<file path="src/rtl/multisim_rw_arbiter.sv">
// multisim_rw_arbiter
// Round-robin arbiter that lets NUM_REQ requesters share one read/write
// channel to a server.  Exactly one transaction is in flight at a time:
// grant (IDLE) -> push command (CMD) -> pull server response (RSP) ->
// return response to the granted requester (RET).
//
// Handshakes: every valid/ready pair transfers on a rising clk edge where
// both are high.  A valid, once raised, holds its payload stable until that
// edge.  A ready may be raised without a valid; it moves nothing by itself.
//
// cmd_data layout, MSB first: {wdata[DATA_WIDTH], addr zero-extended to 64,
// op zero-extended to DATA_WIDTH}.  With the default 64-bit data this is
// {wdata, addr64, op64}.  ADDR_WIDTH is expected to be at most 64.
module multisim_rw_arbiter #(
    parameter  int NUM_REQ    = 4,
    parameter  int ADDR_WIDTH = 64,
    parameter  int DATA_WIDTH = 64,
    localparam int IDW        = (NUM_REQ > 1) ? $clog2(NUM_REQ) : 1,
    localparam int CMDW       = 2*DATA_WIDTH + 64
) (
    input  logic                           clk,
    input  logic                           rst_n,
    // requester side
    input  logic [NUM_REQ-1:0]             req_vld,
    output logic [NUM_REQ-1:0]             req_rdy,
    input  logic [NUM_REQ-1:0]             req_op,
    input  logic [NUM_REQ*ADDR_WIDTH-1:0]  req_addr,
    input  logic [NUM_REQ*DATA_WIDTH-1:0]  req_wdata,
    output logic [NUM_REQ-1:0]             rsp_vld,
    input  logic [NUM_REQ-1:0]             rsp_rdy,
    output logic [DATA_WIDTH-1:0]          rsp_data,
    // server command push
    output logic                           cmd_vld,
    input  logic                           cmd_rdy,
    output logic [CMDW-1:0]                cmd_data,
    // server response pull
    input  logic                           srv_rsp_vld,
    output logic                           srv_rsp_rdy,
    input  logic [DATA_WIDTH-1:0]          srv_rsp_data,
    // status
    output logic [IDW-1:0]                 grant_id,
    output logic                           busy,
    output logic [31:0]                    txn_cnt,
    output logic [1:0]                     dbg_state
);

    typedef enum logic [1:0] {
        IDLE = 2'd0,
        CMD  = 2'd1,
        RSP  = 2'd2,
        RET  = 2'd3
    } state_t;

    state_t                 state;
    state_t                 state_nxt;

    logic [IDW-1:0]         last_grant;
    logic                   lat_op;
    logic [ADDR_WIDTH-1:0]  lat_addr;
    logic [DATA_WIDTH-1:0]  lat_wdata;
    logic [DATA_WIDTH-1:0]  lat_rdata;

    logic                   rr_found;
    logic [IDW-1:0]         rr_idx;
    logic [IDW:0]           rr_cand;

    logic                   sel_op;
    logic [ADDR_WIDTH-1:0]  sel_addr;
    logic [DATA_WIDTH-1:0]  sel_wdata;

    logic                   grant_fire;
    logic                   rsp_fire;

    logic [63:0]            addr_ext;
    logic [DATA_WIDTH-1:0]  op_ext;

    // Round-robin search: first valid requester after last_grant, wrapping.
    // Offset NUM_REQ lands back on last_grant so a lone requester is re-granted.
    always_comb begin
        rr_found = 1'b0;
        rr_idx   = '0;
        rr_cand  = '0;
        for (int k = 1; k <= NUM_REQ; k++) begin
            rr_cand = {1'b0, last_grant} + (IDW+1)'(k);
            if (rr_cand >= (IDW+1)'(NUM_REQ)) begin
                rr_cand = rr_cand - (IDW+1)'(NUM_REQ);
            end
            if (!rr_found && req_vld[rr_cand[IDW-1:0]]) begin
                rr_found = 1'b1;
                rr_idx   = rr_cand[IDW-1:0];
            end
        end
    end

    // Select the winning requester's command fields.
    always_comb begin
        sel_op    = 1'b0;
        sel_addr  = '0;
        sel_wdata = '0;
        for (int i = 0; i < NUM_REQ; i++) begin
            if (rr_idx == IDW'(i)) begin
                sel_op    = req_op[i];
                sel_addr  = req_addr[i*ADDR_WIDTH +: ADDR_WIDTH];
                sel_wdata = req_wdata[i*DATA_WIDTH +: DATA_WIDTH];
            end
        end
    end

    // Next-state and handshake outputs.  req_rdy is gated by rst_n so that no
    // grant is signalled while reset is held.
    always_comb begin
        state_nxt   = state;
        req_rdy     = '0;
        cmd_vld     = 1'b0;
        srv_rsp_rdy = 1'b0;
        rsp_vld     = '0;
        rsp_data    = '0;
        grant_fire  = 1'b0;
        rsp_fire    = 1'b0;
        case (state)
            IDLE: begin
                if (rr_found && rst_n) begin
                    req_rdy[rr_idx] = 1'b1;
                    grant_fire      = 1'b1;
                    state_nxt       = CMD;
                end
            end
            CMD: begin
                cmd_vld = 1'b1;
                if (cmd_rdy) begin
                    state_nxt = RSP;
                end
            end
            RSP: begin
                srv_rsp_rdy = 1'b1;
                if (srv_rsp_vld) begin
                    state_nxt = RET;
                end
            end
            RET: begin
                rsp_vld[grant_id] = 1'b1;
                rsp_data          = lat_rdata;
                if (rsp_rdy[grant_id]) begin
                    rsp_fire  = 1'b1;
                    state_nxt = IDLE;
                end
            end
            default: begin
                state_nxt = IDLE;
            end
        endcase
    end

    // State register.
    always_ff @(posedge clk or negedge rst_n) begin
        if (!rst_n) begin
            state <= IDLE;
        end else begin
            state <= state_nxt;
        end
    end

    // Grant bookkeeping and command capture; read commands carry zero wdata.
    always_ff @(posedge clk or negedge rst_n) begin
        if (!rst_n) begin
            last_grant <= IDW'(NUM_REQ - 1);
            grant_id   <= '0;
            lat_op     <= 1'b0;
            lat_addr   <= '0;
            lat_wdata  <= '0;
        end else if (grant_fire) begin
            last_grant <= rr_idx;
            grant_id   <= rr_idx;
            lat_op     <= sel_op;
            lat_addr   <= sel_addr;
            lat_wdata  <= sel_op ? '0 : sel_wdata;
        end
    end

    // Capture the server response; writes also get one and it passes unmodified.
    always_ff @(posedge clk or negedge rst_n) begin
        if (!rst_n) begin
            lat_rdata <= '0;
        end else if (state == RSP && srv_rsp_vld) begin
            lat_rdata <= srv_rsp_data;
        end
    end

    // Completed-transaction counter, free to wrap.
    always_ff @(posedge clk or negedge rst_n) begin
        if (!rst_n) begin
            txn_cnt <= '0;
        end else if (rsp_fire) begin
            txn_cnt <= txn_cnt + 32'd1;
        end
    end

    // Pack the command word from the latched fields.
    always_comb begin
        addr_ext                 = '0;
        addr_ext[ADDR_WIDTH-1:0] = lat_addr;
        op_ext                   = '0;
        op_ext[0]                = lat_op;
    end

    assign cmd_data  = {lat_wdata, addr_ext, op_ext};
    assign busy      = (state != IDLE);
    assign dbg_state = state;

    // Structural promises made to neighbours.
    a_req_rdy_onehot: assert property (@(posedge clk) disable iff (!rst_n)
        $onehot0(req_rdy));
    a_rsp_vld_onehot: assert property (@(posedge clk) disable iff (!rst_n)
        $onehot0(rsp_vld));
    a_cmd_stable: assert property (@(posedge clk) disable iff (!rst_n)
        (cmd_vld && !cmd_rdy) |=> (cmd_vld && $stable(cmd_data)));

endmodule

</file>
<file path="config.mk">
export PLATFORM = asap7
export DESIGN_NAME = multisim_rw_arbiter
export DESIGN_NICKNAME = d
export VERILOG_FILES = /design/src/rtl/multisim_rw_arbiter.sv
export SDC_FILE = /design/constraint.sdc
export NUM_CORES = 1
export LEC_CHECK = 0
export BUFFER_PORTS_ARGS = -buffer_cell BUFx2_ASAP7_75t_R
export CAP_MARGIN = 20
export CORE_AREA = 1 1 29.7 29.9
export CORNER = TC
export DETAILED_ROUTE_END_ITERATION = 8
export DIE_AREA = 0 0 30.7 30.9
export GPL_TIMING_DRIVEN = 1
export HOLD_SLACK_MARGIN = 2.0
export PLACE_DENSITY = 0.61
export SLEW_MARGIN = 20
export SYNTH_ARGS = -nofsm -noshare
export SYNTH_HDL_FRONTEND = slang
export SYNTH_SLANG_ARGS = --single-unit
</file>
<file path="constraint.sdc">
# times in ps, capacitances in fF
create_clock -name clk -period 496 [get_ports clk]
set_input_delay 99.2 -clock clk [delete_from_list [all_inputs] [get_ports clk]]
set_output_delay 99.2 -clock clk [all_outputs]
set_load 5 [all_outputs]
</file>
==> reports/summary.txt, run 1 <==
WL M2: 2.93 mm
Max_slew headroom: 0.324
I/O pins: 895
Design Area, Final: 294 µm²
Final ANT Viol Nets: 0
Pins over their slew limit: 0
Inserted Diodes: 0
Comb power frac: 0.600
Later-pin clock latency in the skew report: 88 ps
Final wirelength: 8.74 mm
Status: complete, no violations
Register area share after synthesis: 0.403
Num CTS Buffers: 16
Synthesized instance count: 1,659
Post-synth top flop: DFFASRHQNx1
Pint: 0.00212 W
HP Class: in2async
WP data required: 397 ps
Root buffer cell: BUFx8
Post-CTS setup buffer count: 0
Reg-to-reg slack, setup: 96 ps
Post-cts resize count: 0
Crit path kind: reg2out
Initial DRC Count: 549
# rows: 106
Clock Sinks: 231
Filler cells: 4,107
Area Growth Syn to Fin: 35.3%
R2R cell count: 5
Netlist Area Pre-Place: 217 µm²
Worst Setup End Kind: output pin
Fraction of layout instances using a drive strength above 1: 0.414
Crit Path Max Fanout: 65
Yosys top cell area share: 0.403
Max Freq: 2100 MHz
Synth cell types: 31
Switching Fraction: 0.442
Largest net degree at the start of global routing: 111
Nets: 3,220
Remaining global-route overflow: 0
Synthesized area per cell: 0.131 µm²
Die Span Y: 30.9 µm
Worst flop-to-flop path endpoint: txn_cnt[25]$_DFFE_PN0P_
Most common cell in the netlist: AO21x1
Critical path data arrival time: 377 ps
Die Footprint: 949 µm²
Min Clock Period, post-route: 476 ps
Synth top cells by count: 259 x AO21x1, 231 x DFFASRHQNx1, 221 x BUFx2, 202 x AND3x1, 172 x INVx1
R2r startpoint: grant_id[1]$_DFFE_PN0P_
P per Cell Area: 12,900 nW/µm²
Synthesized flop and latch total: 231
Setup TNS: 0 ps
I/O Buffers: 831
H-tree depth: 1
Sequential power share: 0.275
Synth warn: 1
Avg Vias per Cell: 7.12
Via Count: 20,675
Reg clk slew, reported paths: 16 ps
Post-DP Area: 287 µm²
Clock Path Buffers: 3
Worst slew pin tran: 216 ps
Max cap viols: 0
Top post-synthesis cells by area: DFFASRHQNx1 40%, AO21x1 10%, AND3x1 8.1%
Fin crit share: 0.959
Sw power: 0.00168 W
Area leader, netlist: DFFASRHQNx1
Vias in the first global route: 18,937
Lkg Pwr: 206 nW
Residual DRC count: 0
Die Wd: 30.7 µm
GPL Wtd Cong: 0.614
Initial core utilization: 0.265
First-pass GRT wire length: 12.2 mm
Final Skew: 8.26 ps
Core area: 821 µm²
M3 wire len: 3.48 mm
Avg WL per Cell: 3.01 µm
RSZ-0062 raised after global routing: no
M4 wire len: 1.48 mm
GRT Total Usage: 0.105
Setup violators final: 0
Clock power frac: 0.125
Hold-fix buffers at CTS: 1
TritonCTS clock tree: built
HPWL after detailed placement: 6.86 mm
Peak VDD IR: 4.42 mV
Startpoint Class: flip-flop
Final-report hold violation count: 0
DR pass1 iterations: 5
Async set-reset flop share out of synthesis: 1.00
-- routing by layer --
layer / vias up / track usage / share of wire
M3: 1903 / 0.177 / 0.40
M7: - / 0 / 0
M1: 7420 / - / -
M6: 0 / 0 / 0
M5: 4 / 0.0603 / 0.097
M4: 566 / 0.0653 / 0.17
M2: 10782 / 0.226 / 0.34
-- flip-flops by register name, indices dropped and copies added (netlist names) --
signal      cells
addr_ext       64
lat_rdata      64
lat_wdata      64
txn_cnt        32
dbg_state       2
grant_id        2
last_grant      2
lat_op          1
-- layout make-up --
type,instances,area [µm²],area share
inverters,173,7.61,0.0259
tie cells,294,12.9,0.0437
multi-input cells,1029,106,0.359
repair buffers,883,66.3,0.225
clock buffers,27,6.34,0.0216
flip-flops and latches,231,87.6,0.298
clock inverters,1,0.0875,0.000298
well taps,266,7.76,0.0264
-- worst max-delay path by stage --
stage / endpoint / slack [ps] / cells after the start / startpoint
6_report: rsp_data[8] / 20 / 5 / dbg_state[0]$_DFFE_PN0P_
5_1_grt: rsp_data[8] / 2 / 5 / dbg_state[0]$_DFFE_PN0P_
4_1_cts: req_rdy[0] / 27 / 5 / last_grant[0]$_DFFE_PN1P_
3_5_place_dp: req_rdy[2] / 78 / 7 / req_vld[1]
3_3_place_gp: req_rdy[2] / 79 / 7 / req_vld[1]
2_1_floorplan: req_rdy[0] / 73 / 8 / req_vld[0]
-- metrics by stage --
stage                      util  hold WS (ps)  total power, W  cells  worst slack, ps
final                     0.358          21.3         0.00379   2904             20.2
after global routing      0.358          18.3         0.00393   2904             1.82
after CTS                 0.358          18.8         0.00381   2903             27.0
after detailed placement  0.350          67.9         0.00333   2874             77.7
after global placement    0.350          67.9         0.00333   2874             79.0
after floorplan               -          56.4         0.00279   1951             72.8
-- cell usage in the layout (no fill, tap or decap), types with 39 or more instances in the layout --
cell type and instances:
AND3x1 202, AO21x1 259, AO221x1 64, AO22x1 66, AO32x1 64, BUFx2 836, BUFx3 39, DFFASRHQNx1 231
INVx1 172, NOR2x1 137, OA22x2 64, OR2x2 69, TIEHIx1 231, TIELOx1 63
-- power groups by stage --
stage                     logic (W)  registers, W  clock network (W)
final                       0.00228       0.00104           0.000473
after global routing        0.00238       0.00106           0.000498
after CTS                   0.00228       0.00104           0.000481
after detailed placement    0.00228       0.00106                  0
after global placement      0.00227       0.00105                  0
after floorplan             0.00176       0.00103                  0
-- cell families after synthesis --
family / share of synthesized area
XOR/XNOR: 0.0194
buffers and inverters: 0.111
AO/OA/AOI/OAI: 0.278
flip-flops: 0.403
AND/OR/NAND/NOR: 0.188
other: 0.000403
-- critical path: stages (launching register included) --
cell         delay [ps]
DFFASRHQNx1          54
BUFx3                34
OR2x2                30
BUFx6f               41
NOR2x1               35
BUFx2                38
Power figures use the tool's default switching activity.
==> run 2, diff against run 1 <==
==> constraint.sdc (replaced) <==
# times in ps, capacitances in fF
create_clock -name clk -period 445 [get_ports clk]
set_input_delay 89 -clock clk [delete_from_list [all_inputs] [get_ports clk]]
set_output_delay 89 -clock clk [all_outputs]
set_load 5 [all_outputs]
==> reports/summary.txt, run 2 (synthesis results as in run 1) <==
Comb power frac: 0.605
Avg WL per Cell: 2.98 µm
Max cap viols: 0
Initial core utilization: 0.265
GPL Wtd Cong: 0.606
Slowest Stage Delay on Critical Path: 74 ps
Num CTS Buffers: 16
HPWL after detailed placement: 6.79 mm
Min Clock Period, post-route: 427 ps
Vias in the first global route: 18,973
Hold slack: 12.1 ps
Final ANT Viol Nets: 0
R2r startpoint: grant_id[1]$_DFFE_PN0P_
GRT Total Usage: 0.105
Worst path slowest cell: DFFASRHQNx1
Max_slew headroom: 0.234
Sw power: 0.00187 W
Core area: 821 µm²
Crit path kind: reg2out
DR pass1 iterations: 4
H-tree depth: 1
Reg clk slew, reported paths: 16 ps
Startpoint Class: flip-flop
# rows: 106
Lkg Pwr: 208 nW
Remaining global-route overflow: 0
Cells along the critical path: AND3x1, AOI21x1, BUFx4f, AND2x2, NAND2x2, NOR2x1, BUFx2
HP Class: in2async
Critical path startpoint: last_grant[0]$_DFFE_PN1P_
I/O Buffers: 831
Critical path data arrival time: 338 ps
Later-pin clock latency in the skew report: 87 ps
R2R cell count: 6
Initial DRC Count: 583
Most frequent cells in the layout: 833 x BUFx2, 259 x AO21x1, 231 x DFFASRHQNx1, 231 x TIEHIx1, 202 x AND3x1
WP data required: 356 ps
Clock Sinks: 231
Worst Setup End Kind: output pin
Switching Fraction: 0.442
Final Skew: 7.45 ps
Setup violators final: 0
Pint: 0.00236 W
Nets: 3,225
Final-report hold violation count: 0
Die Wd: 30.7 µm
Clock Path Buffers: 3
Residual DRC count: 0
Root buffer cell: BUFx8
Setup TNS: 0 ps
Die Span Y: 30.9 µm
I/O pins: 895
Pins over their slew limit: 0
Inserted Diodes: 0
Most common cell after layout, fill and taps aside: BUFx2
Max Freq: 2340 MHz
Largest net degree at the start of global routing: 130
Status: complete, no violations
Peak VDD IR: 4.30 mV
Area Growth Syn to Fin: 35.9%
RSZ-0062 raised after global routing: no
P per Cell Area: 14,400 nW/µm²
Die Footprint: 949 µm²
Fraction of layout instances using a drive strength above 1: 0.416
Avg Vias per Cell: 7.12
Crit Path Max Fanout: 9
First-pass GRT wire length: 12.1 mm
Sequential power share: 0.273
Final wirelength: 8.68 mm
TritonCTS clock tree: built
Fin crit share: 0.959
Via Count: 20,705
Clock power frac: 0.122
Worst slew pin tran: 245 ps
run 2: cell count changes in the layout (fill, tap and decap cells not counted), sizes merged:
cell     previous run  this run
CKINVDC             0         1
INV               174       177
run 2: worst paths after layout:
path | to | slack [ps]
min in group clk | lat_rdata[49]$_DFFE_PN0P_ | 21
max reg2reg | txn_cnt[23]$_DFFE_PN0P_ | 27
max | req_rdy[2] | 18
max in group asynchronous | last_grant[0]$_DFFE_PN1P_ | 200
min reg2reg | lat_op$_DFFE_PN0P_ | 59
min | lat_wdata[10]$_DFFE_PN0P_ | 12
run 2: power groups by stage:
stage	Combinational [W]	Sequential (W)	Clock (W)
after detailed placement	0.00255	0.00117	0
after global placement	0.00255	0.00117	0
after CTS	0.00257	0.00116	0.000526
after global routing	0.00267	0.00117	0.000544
after floorplan	0.00196	0.00115	0
final	0.00256	0.00116	0.000517
run 2: stage by stage:
stage / power (W) / setup WS, ps / instances / utilization / cell area [µm²]
floorplan: 0.00311 / 42.2 / 1951 / - / 230
finish: 0.00424 / 18.4 / 2908 / 0.360 / 295
CTS: 0.00425 / 2.97 / 2907 / 0.360 / 295
global placement: 0.00372 / 21.5 / 2874 / 0.351 / 288
detailed placement: 0.00372 / 21.5 / 2874 / 0.351 / 288
global route: 0.00439 / 1.03 / 2908 / 0.360 / 295
run 2: metal layers:
layer | wire (µm) | up-vias | GRT usage
M3 | 3490 | 1883 | 0.179
M7 | 0 | - | 0
M6 | 1 | 0 | 0
M4 | 1480 | 520 | 0.0648
M5 | 825 | 4 | 0.0570
M2 | 2880 | 10868 | 0.223
M1 | - | 7430 | -
run 2: timing repair:
item                                    CTS  global route
hold buffers                              1             0
setup buffers                             5             1
resized for setup                         3             1
pin swaps                                 2             0
endpoints found under the hold margin     7             0
endpoints found under the setup margin    4             2
run 2: cell type report:
class | instances | area, µm²
tie cells | 294 | 12.9
well taps | 266 | 7.76
repair buffers | 888 | 67.4
flip-flops and latches | 231 | 87.6
clock buffers | 22 | 5.72
multi-input cells | 1029 | 106
fillers | 4195 | 525
clock inverters | 5 | 0.685
inverters | 173 | 7.61
run 2: critical path: cells and delay by family (launching register included):
kind	cells	cell delay [ps]
buf+inv	2	61
flops	1	74
simple gates	4	96
compound gates	1	17
==> run 3, diff against run 2 <==
==> constraint.sdc (replaced) <==
# times in ps, capacitances in fF
create_clock -name clk -period 400 [get_ports clk]
set_input_delay 80 -clock clk [delete_from_list [all_inputs] [get_ports clk]]
set_output_delay 80 -clock clk [all_outputs]
set_load 5 [all_outputs]
==> reports/summary.txt, run 3 (synthesis results as in run 1) <==
I/O Buffers: 831
GRT Total Usage: 0.105
Max cap viols: 0
Final-report hold violation count: 0
Later-pin clock latency in the skew report: 87 ps
Most frequent cells in the layout: 828 x BUFx2, 259 x AO21x1, 231 x DFFASRHQNx1, 231 x TIEHIx1, 200 x AND3x1
Via Count: 20,867
Die Span Y: 30.9 µm
HP Class: in2async
Clock Sinks: 231
Max Freq: 2540 MHz
Die Wd: 30.7 µm
I/O pins: 895
Vias in the first global route: 18,904
Die Footprint: 949 µm²
Crit Path Max Fanout: 65
Final ANT Viol Nets: 0
Overall Power: 0.00477 W
R2R cell count: 6
Reg clk slew, reported paths: 17 ps
Crit path max-delay family: flip-flops
Slowest Stage Delay on Critical Path: 65 ps
Startpoint Class: flip-flop
TritonCTS clock tree: built
Final Skew: 7.31 ps
Critical path data arrival time: 313 ps
Max_slew headroom: 0.327
Worst Setup End Kind: output pin
Status: complete, no violations
# rows: 106
Filler cells: 4,243
Area Growth Syn to Fin: 37.0%
Crit path kind: reg2out
Worst flop-to-flop path endpoint: txn_cnt[31]$_DFFE_PN0P_
DP Worst Slack: 13.7 ps
PnR worst setup slack: 6.83 ps
Fraction of layout instances using a drive strength above 1: 0.420
Cells along the critical path: OR2x2, BUFx12f, NOR2x1, BUFx2
Final wirelength: 8.73 mm
H-tree depth: 1
Worst slew pin tran: 215 ps
Min Clock Period, post-route: 393 ps
Avg WL per Cell: 2.99 µm
CP bufs+invs: 2
HPWL after detailed placement: 6.84 mm
Clock Path Buffers: 3
Inserted Diodes: 0
Crit path depth: 4
Setup violators final: 0
Hold-fix buffers at CTS: 0
Peak VDD IR: 4.63 mV
WP data required: 320 ps
Initial DRC Count: 653
Residual DRC count: 0
Worst path slowest cell: DFFASRHQNx1
Pins over their slew limit: 0
Initial core utilization: 0.265
R2r startpoint: grant_id[1]$_DFFE_PN0P_
CP endpoint: rsp_data[17]
Largest net degree at the start of global routing: 92
Avg Vias per Cell: 7.15
Fin crit share: 0.983
Most common cell after layout, fill and taps aside: BUFx2
Hold slack: 6.96 ps
Nets: 3,235
Reg-to-reg slack, setup: 19 ps
Lkg Pwr: 213 nW
Remaining global-route overflow: 0
Num CTS Buffers: 16
Critical path startpoint: dbg_state[0]$_DFFE_PN0P_
First-pass GRT wire length: 12.2 mm
P per Cell Area: 16,000 nW/µm²
GPL Wtd Cong: 0.613
Root buffer cell: BUFx8
DR pass1 iterations: 4
RSZ-0062 raised after global routing: no
Core area: 821 µm²
==> run 3: changes by cell type in the layout (fill, tap and decap cells not counted), sizes merged <==
cell | before | now
BUF | 910 | 920
INV | 177 | 176
==> run 3: cell type report <==
| type | instances | area [µm²] | share of cell area |
|---|---|---|---|
| inverters | 173 | 7.61 | 0.0256 |
| clock inverters | 4 | 0.569 | 0.00191 |
| clock buffers | 22 | 5.85 | 0.0196 |
| multi-input cells | 1029 | 106 | 0.356 |
| well taps | 266 | 7.76 | 0.0260 |
| repair buffers | 898 | 69.6 | 0.234 |
| tie cells | 294 | 12.9 | 0.0432 |
| flip-flops and latches | 231 | 87.6 | 0.294 |
==> run 3: layer usage <==
layer | wire length (µm) | GRT usage | vias to the layer above
M1 | - | - | 7446
M2 | 2910 | 0.224 | 10968
M3 | 3510 | 0.178 | 1886
M4 | 1490 | 0.0666 | 561
M5 | 819 | 0.0580 | 6
M6 | 0 | 0 | 0
M7 | 0 | 0 | -
==> run 3: timing repair <==
action | CTS | global route
resized for setup | 10 | 10
setup endpoints to repair | 12 | 53
setup buffers | 5 | 4
gates cloned | 0 | 0
pin swaps | 4 | 3
==> run 3: how the worst min path moves through the flow <==
stage                                      endpoint  depth (start not counted)  slack (ps)
after floorplan           last_grant[0]$_DFFE_PN1P_                          0          53
after detailed placement         lat_op$_DFFE_PN0P_                          1          64
after global placement           lat_op$_DFFE_PN0P_                          1          65
after global routing      lat_wdata[33]$_DFFE_PN0P_                          2           2
after CTS                 lat_rdata[50]$_DFFE_PN0P_                          2           4
final                     lat_wdata[33]$_DFFE_PN0P_                          2           7
==> run 3: where the power goes <==
group / internal (W) / switching [W] / total [W] / leakage, nW
Clock: 0.000311 / 0.000271 / 0.000582 / 9.53
Sequential: 0.00112 / 0.000167 / 0.00129 / 40.2
Combinational: 0.00124 / 0.00166 / 0.00290 / 163
==> run 3: through the flow <==
step	setup TNS (ps)	instances	cell area [µm²]	utilization
floorplan	0	1951	230	-
global placement	0	2880	289	0.352
detailed placement	0	2880	289	0.352
CTS	-0.880	2911	296	0.361
global route	0	2917	298	0.363
finish	0	2917	298	0.363
